[src/rtl/fault_injectable_full_adder.sv]
// Gate-level full adder with selectable single-fault injection and a parallel
// fault-free reference; all outputs registered one cycle after sampling.
module fault_injectable_full_adder #(
  parameter int unsigned NUM_FAULTS = 8
) (
  input  logic       clk,
  input  logic       rst,
  input  logic       a,
  input  logic       b,
  input  logic       cin,
  input  logic [7:0] err_in,
  output logic       sum,
  output logic       cout,
  output logic       fault_active,
  output logic       mismatch
);

  localparam int unsigned SEL_W = 8;

  localparam logic [SEL_W-1:0] F_X1_SA0 = SEL_W'(1);
  localparam logic [SEL_W-1:0] F_X1_SA1 = SEL_W'(2);
  localparam logic [SEL_W-1:0] F_G_SA0  = SEL_W'(3);
  localparam logic [SEL_W-1:0] F_G_SA1  = SEL_W'(4);
  localparam logic [SEL_W-1:0] F_P_SA0  = SEL_W'(5);
  localparam logic [SEL_W-1:0] F_P_SA1  = SEL_W'(6);
  localparam logic [SEL_W-1:0] F_S_INV  = SEL_W'(7);
  localparam logic [SEL_W-1:0] F_C_INV  = SEL_W'(8);

  logic       x1_c, s_c, g_c, p_c, c_c;
  logic [1:0] golden_c;
  logic       active_d;
  logic       sum_d, cout_d, mismatch_d;
  logic       sum_q, cout_q, fault_active_q, mismatch_q;

  // Faulted netlist: each forced net feeds every gate downstream of it.
  // Codes above NUM_FAULTS match none of the fault constants and behave as fault-free.
  always_comb begin
    x1_c = a ^ b;
    if (err_in == F_X1_SA0) x1_c = 1'b0;
    if (err_in == F_X1_SA1) x1_c = 1'b1;

    s_c = x1_c ^ cin;
    if (err_in == F_S_INV) s_c = ~s_c;

    g_c = a & b;
    if (err_in == F_G_SA0) g_c = 1'b0;
    if (err_in == F_G_SA1) g_c = 1'b1;

    p_c = x1_c & cin;
    if (err_in == F_P_SA0) p_c = 1'b0;
    if (err_in == F_P_SA1) p_c = 1'b1;

    c_c = g_c | p_c;
    if (err_in == F_C_INV) c_c = ~c_c;
  end

  // Reference result built arithmetically, independent of the netlist above.
  assign golden_c = 2'({1'b0, a}) + 2'({1'b0, b}) + 2'({1'b0, cin});

  assign active_d   = (err_in != '0) && (err_in <= SEL_W'(NUM_FAULTS));
  assign sum_d      = s_c;
  assign cout_d     = c_c;
  assign mismatch_d = ({c_c, s_c} != golden_c);

  always_ff @(posedge clk) begin
    if (rst) begin
      sum_q          <= 1'b0;
      cout_q         <= 1'b0;
      fault_active_q <= 1'b0;
      mismatch_q     <= 1'b0;
    end else begin
      sum_q          <= sum_d;
      cout_q         <= cout_d;
      fault_active_q <= active_d;
      mismatch_q     <= mismatch_d;
    end
  end

  assign sum          = sum_q;
  assign cout         = cout_q;
  assign fault_active = fault_active_q;
  assign mismatch     = mismatch_q;

endmodule

[config.mk]
export PLATFORM = ihp-sg13g2
export DESIGN_NAME = fault_injectable_full_adder
export DESIGN_NICKNAME = d
export VERILOG_FILES = /design/src/rtl/fault_injectable_full_adder.sv
export SDC_FILE = /design/constraint.sdc
export NUM_CORES = 1
export LEC_CHECK = 0
export ABC_AREA = 1
export BUFFER_PORTS_ARGS = -buffer_cell sg13g2_buf_2
export CORE_AREA = 22 22 85 88
export CTS_CLUSTER_DIAMETER = 100
export DETAILED_ROUTE_END_ITERATION = 10
export DIE_AREA = 0 0 107 110
export GPL_ROUTABILITY_DRIVEN = 0
export SETUP_SLACK_MARGIN = 0.4
export SKIP_CTS_REPAIR_TIMING = 1
export SYNTH_ARGS = -nofsm -noshare
export SYNTH_HDL_FRONTEND = slang
export SYNTH_SLANG_ARGS = --single-unit
[constraint.sdc]
create_clock -name clk -period 1.3 [get_ports clk]
set_clock_uncertainty 0.1 [all_clocks]
set_input_delay 0.065 -clock clk [delete_from_list [all_inputs] [get_ports clk]]
set_output_delay 0.065 -clock clk [all_outputs]
set_load 0.05 [all_outputs]
[After elaboration in Yosys (flattened, before gate mapping)]
Index checks and enable logic that the tools add are counted.
Cells by class
  $add $sub $neg: 2
  magnitude comparators: 1
  eq/ne operators: 9
  mux-type cells: 8
  bitwise gates (word level): 7
  reduce and logical (&&, ||, !) cells: 2
Operators with widths (count)
  $eq 8x3->1 const B: 4
  $eq 8x2->1 const B: 2
  $eq 8x1->1 const B: 1
  $eq 8x4->1 const B: 1
  $le 8x4->1 const B: 1
  $mux 1: 8
  $reduce_bool 8->1: 1
  $add 1x1->2: 1
  $add 2x1->2: 1
  $and 1x1->1: 2
  $ne 2x2->1: 1
  $not 1->1: 2
  $xor 1x1->1: 2
  $logic_and 1x1->1: 1
  $or 1x1->1: 1
Word-level totals
  flip-flop bits (word level): 4
  bits of input ports: 13
  output and inout port bits: 4

[Logic depth before layout (Yosys ltp)]
Gate-level depths: netlist (run 1).
  word-level depth: 10
  depth in mapped cells: 13
  gate-level depth less buffers: 13

[Least setup slack after synthesis (run 1)]
No wires, ideal clock.
  path type: input to register
  start: input port err_in[6]
  end: register mismatch_q, in the netlist mismatch
  arrival: 0.793 ns
  required time: 1.077 ns
  slack: 0.284 ns
  cell stages on the path: 10
  path buffers: 0
  cell sequence: nor2_2 nand2_2 nor2b_2 nand2_1 nand2_1 nand2_2 xnor2_1 xnor2_1 xnor2_1 a21oi_1
Between the ends
  longest elaborated chain between the ends: 10
Ends and longest elaborated chain
  start: declaration: line 11  | input logic [7:0] err_in,
  $eq 8x1->1: line 39  | if (err_in == F_X1_SA0) x1_c = 1'b0;
  $mux 1: line 39
  $mux 1: line 40  | if (err_in == F_X1_SA1) x1_c = 1'b1;
  $and 1x1->1: line 49  | p_c = x1_c & cin;
  $mux 1: line 50  | if (err_in == F_P_SA0) p_c = 1'b0;
  $mux 1: line 51  | if (err_in == F_P_SA1) p_c = 1'b1;
  $or 1x1->1: line 53  | c_c = g_c | p_c;
  $not 1->1: line 54  | if (err_in == F_C_INV) c_c = ~c_c;
  $mux 1: line 54
  $ne 2x2->1 (*): line 63  | assign mismatch_d = ({c_c, s_c} != golden_c);
  end signal: assignment: line 75  | mismatch_q <= mismatch_d;
  end: declaration: line 33  | logic sum_q, cout_q, fault_active_q, mismatch_q;
Every way passes the cells marked *; elsewhere a longest branch is shown, timed or not.
A chain may end at the register's enable or synchronous reset.

[Worst setup path after layout (run 1)]
  start: input port err_in[3]
  end: register mismatch_q, in the netlist mismatch
The elaborated chain is that of the path after synthesis.

==> metrics.yaml, run 1 <==
clock_buffer_count_from_cts: 3
dominant_combinational_cell_family_by_area_after_synthesis: "simple AND/OR/NAND/NOR gates"
seq_area_frac_synth_pct: 27.8
tightest_slew_ps: 154
grt_setup_unrepaired: "true"
clk_pin_slew_worst_paths_ps: 30
synth.area.top_cells: "dfrbpq_1, nand2_1, nand3_1, xnor2_1, nor2_1"
floorplan.core_area_mm2: 0.00404
floorplan.die.height_um: 110
die_width_um: 107
grt_pass1_vias: 415
critical_path.endpoint_type: "register"
number_of_placement_rows: 17
grt.total_usage_pct: 1.90
post_synth_inst_count: 60
tritoncts_num_sinks: 4
yosysWarningCount: 1
fillCellCount: 299
timing.final.setup_violations: 0
detail_route.drc_violations: 0
vias: 403
max_fanout_violation_count: 0
power-per-cell-area_mw_per_mm2: 364
crit_type: "input pin to register"
timing.final.max_slew_violations: 0
multi_input_area_um2: 494
synth.area.mux_share_pct: 0
register_area_um2: 196
period_utilization_pct: 77.2
synthTopCellsByCount: "nand2_1, nand3_1, inv_1"
metal4_track_utilization_from_global_routing_pct: 0
total_power_mw: 0.370
synth_largest_area_cell: "dfrbpq_1"
synth_top_area_share_pct: 27.8
initial_utilization_pct: 17.4
finish.net_count: 104
compound_cell_area_share_of_the_yosys_netlist_pct: 4.12
ir_worst_vdd_v: 0.000882
clockBufferDepth: 2
dp_hpwl_mm: 1.26
postRouteWirelength_mm: 1.53
violated_checks: "negative hold slack"
fin_crit_ps: 1000
finalHoldWorstSlack_ps: -28.8
area_delta_synth_final_pct: 44.3
startpoint_type: "input pin"
drt-initial-drc-count: 17
diodes: 0
yosys.cell_types.count: 18
timing.slew.headroom_pct: 93.8
hold_path_class: "input pin to register"
timing.critical_path.required_ps: 1210
tritoncts_clock_tree: "done"
synthMostInstantiatedCell: "nand2_1"
setup_tns_ps: 0
antenna_found_initial: 0
detailedPlace.worstSlack_ps: 111
hold_viol: 4
crit_arrival_ps: 920
gr-max-usage-layer: "Metal2"
synth-main-ff-cell: "dfrbpq_1"
final_area_mm2: 0.00102
clock-root-buffer: "buf_2"
maximum_capacitance_violations: 0
grt_overflow_total: 0
finalWorstSetupSlack_ps: 296
share_of_final_layout_standard_cells_stronger_than_drive_strength_1_pct: 37.1
run_status: "finished, violations left"
detailedRoute.firstPassIterationCount: 4
tapCellCount: 0
antenna_left: 0
use_metal3_pct: 2.55
yosys.area_share.xor_xnor_pct: 14.4
leakage_nw: 191
grt_start_max_net_pins: 8
avgSynthCellArea_um2: 11.7
synth_area_um2: 704
io_pins: 17
fmaxAchievable_mhz: 996
grt_pass1_wl_mm: 2.40
vias_per_cell: 4.53
synth-simple-area-share_pct: 47.2
worst_path_fanout_max: 4
post_drt_wl_per_cell_um: 17.2
metal2_usage_pct: 5.35
detailed_place.area_um2: 871
port-buffer-count: 16
total_die_area_mm2: 0.0118
cts_max_level: 1
postSynthRegisterBits: 4
## power by group
part | switching [mW] | internal [mW]
logic | 0.0659 | 0.0503
registers | 0.00130 | 0.179
clock network | 0.0277 | 0.0449
## per-stage QoR
stage / hold slack, ps / cells / utilization [%]
global placement: 106 / 79 / 21.6
detailed placement: 115 / 79 / 21.6
finish: -28.8 / 89 / 25.1
CTS: -26.0 / 82 / 22.2
floorplan: 17.7 / 63 / -
global route: -29.2 / 89 / 25.1
## worst max-delay path, cell delays in order
cell     delay (ps)
buf_2            80
nor2_2           50
nor2b_2         120
nand2_2          50
nand2_2          30
nand2_2          70
xnor2_1         110
xnor2_1         130
xnor2_1         130
a21oi_2          70
## flip-flops by register name (all words and copies together) (netlist names)
| register | cells |
|---|---|
| cout | 1 |
| sum | 1 |
| fault_active | 1 |
| mismatch | 1 |
## path summary, 6_finish.rpt
path	startpoint	end	slack, ps	cells after the start
max	err_in[3]	mismatch$_SDFF_PP0_	300	10
min	rst	mismatch$_SDFF_PP0_	-30	2
## logic make-up (layout without fill, tap and decap cells)
family                 after synthesis  count (layout)
other                                1               4
XOR/XNOR                             7               7
AND/OR/NAND/NOR                     38              38
buffers and inverters                7              33
flip-flops                           4               4
AO/OA/AOI/OAI                        3               3
## cell usage in the layout (no fill, tap or decap), drive strengths merged
master  Yosys  layout
nand2      14      14
and2        1       1
nor3        2       2
tiehi       1       4
nor2b       1       1
a21oi       2       2
dfrbpq      4       4
nand4       1       1
buf         0      26
nand3b      1       1
a22oi       1       1
xor2        2       2
xnor2       5       5
nand3       8       8
inv         7       7
nand2b      2       2
nor2        8       8
## final cells by class
class                      count  share of cell area, %
multi-input combinational     48                   48.6
timing repair buffer          23                   22.9
sequential                     4                   19.3
inverter                       7                   3.75
tie                            4                   2.86
clock buffer                   3                   2.68
## metal layers
layer | up-vias | wire length, um
Metal5 | - | 0
Metal4 | 0 | 26
Metal3 | 4 | 595
Metal2 | 147 | 907
Metal1 | 252 | -
(Power assumes the default switching activity.)
==> run 2, diff against run 1 <==
- clock period: 1.3 -> 0.8 ns (I/O delays scaled with it)
==> run 2 against run 1 <==
Against the previous run: the run ends with negative hold slack, negative setup slack unresolved; worst hold slack worse by 20 ps; via count grew 23%; cell count up 17%; combinational power is 120% higher; clock power increased by 65%; highest routed layer unchanged.
==> metrics.yaml, run 2 (same netlist as run 1, synthesis figures left out) <==
run_status: "finished, violations left"
violated_checks: "negative hold slack, negative setup slack"
placedCellCount: 98
cell_internal_power_mw: 0.501
port-buffer-count: 16
fin_crit_ps: 1020
initial_utilization_pct: 17.4
final_util_pct: 31.5
grt_setup_unrepaired: "true"
detailedRoute.firstPassIterationCount: 5
hold_path_class: "input pin to register"
clock_buffer_count_from_cts: 3
share_of_final_layout_standard_cells_stronger_than_drive_strength_1_pct: 42.3
clockBufferDepth: 2
detailedPlace.worstSlack_ps: -319
timing.critical_path.required_ps: 720
sequential_fraction_of_design_power_pct: 45.0
clock-root-buffer: "buf_2"
max_fanout_violation_count: 0
area_delta_synth_final_pct: 80.7
post_drt_wl_per_cell_um: 17.8
timing.final.max_slew_violations: 0
leakage_nw: 181
clk_pin_slew_worst_paths_ps: 30
finalWorstSetupSlack_ps: -219
most-common-layout-cells: "buf_1, buf_2, nand2_2, nand3_1, nand2_1"
power-per-cell-area_mw_per_mm2: 529
io_pins: 17
crit_type: "input pin to register"
floorplan.core_area_mm2: 0.00404
tapCellCount: 0
grt_overflow_total: 0
detail_route.drc_violations: 0
finish.net_count: 119
vias_per_cell: 4.75
grt_pass1_vias: 481
grt.total_usage_pct: 2.20
antenna_left: 0
worst_path_fanout_max: 4
power_frac_comb_pct: 37.2
fillCellCount: 284
number_of_placement_rows: 17
period_utilization_pct: 127
dp_hpwl_mm: 1.47
grt_start_max_net_pins: 5
crit_arrival_ps: 930
floorplan.die.height_um: 110
maximum_capacitance_violations: 0
tightest_slew_ps: 128
sw_frac_of_total_pct: 25.6
timing.final.setup_violations: 3
grt_pass1_wl_mm: 2.76
finalNonFillerCells: 104
ir_worst_vdd_v: 0.00203
tritoncts_num_sinks: 4
commonest_non_fill_non_tap_cell_in_the_layout: "buf_1"
startpoint_type: "input pin"
antenna_found_initial: 0
hold_viol: 4
total_die_area_mm2: 0.0118
finalHoldWorstSlack_ps: -49.0
diodes: 0
critical_path.endpoint_type: "register"
total_power_mw: 0.673
fmaxAchievable_mhz: 981
drt-initial-drc-count: 27
timing.slew.headroom_pct: 94.9
vias: 494
pwr-share-clk_pct: 17.8
cts_max_level: 1
postRouteWirelength_mm: 1.85
die_width_um: 107
p_sw_mw: 0.172
tritoncts_clock_tree: "done"
## run 2: power by group through the flow
| stage | sequential (mW) | combinational, mW | clock, mW |
|---|---|---|---|
| floorplan | 0.331 | 0.0791 | 0 |
| global placement | 0.301 | 0.181 | 0 |
| detailed placement | 0.301 | 0.186 | 0 |
| CTS | 0.299 | 0.186 | 0.124 |
| global route | 0.303 | 0.271 | 0.141 |
| finish | 0.303 | 0.250 | 0.120 |
## run 2: per-layer routing
layer   wire [um]  vias to the layer above  share of wire, %  GRT usage, %
Metal4         58                        0               3.1             0
Metal5          0                        -                 0             0
Metal3        637                       17                34          3.03
Metal2       1160                      200                62          6.13
Metal1          -                      277                 -             -
## run 2: worst max-delay path, cell delays in order
cell,delay (ps)
buf_2,60
nor2_2,50
nand2_2,80
nor2b_2,80
nand3_1,110
nand2_2,70
xnor2_1,110
xnor2_1,140
xnor2_1,120
a21oi_1,70
## run 2: path summary, 6_finish.rpt
check                 cells past startpoint      start                  end  slack [ps]
worst max-delay path                     10  err_in[4]  mismatch$_SDFF_PP0_        -220
worst min-delay path                      2        rst       sum$_SDFF_PP0_         -50
## run 2: layout make-up
class	instances	area [um2]	share of cell area [%]
flip-flops and latches	4	203	16.0
inverters	7	54.4	4.28
tie cells	4	29.0	2.28
multi-input cells	48	503	39.5
clock buffers	3	27.2	2.14
repair buffers	38	455	35.8
## run 2: metrics by stage
stage	setup TNS, ps	instance area, um2
after floorplan	-380	735
after global placement	-762	1020
after detailed placement	-844	1020
after CTS	-423	1050
after global routing	-779	1270
final	-581	1270
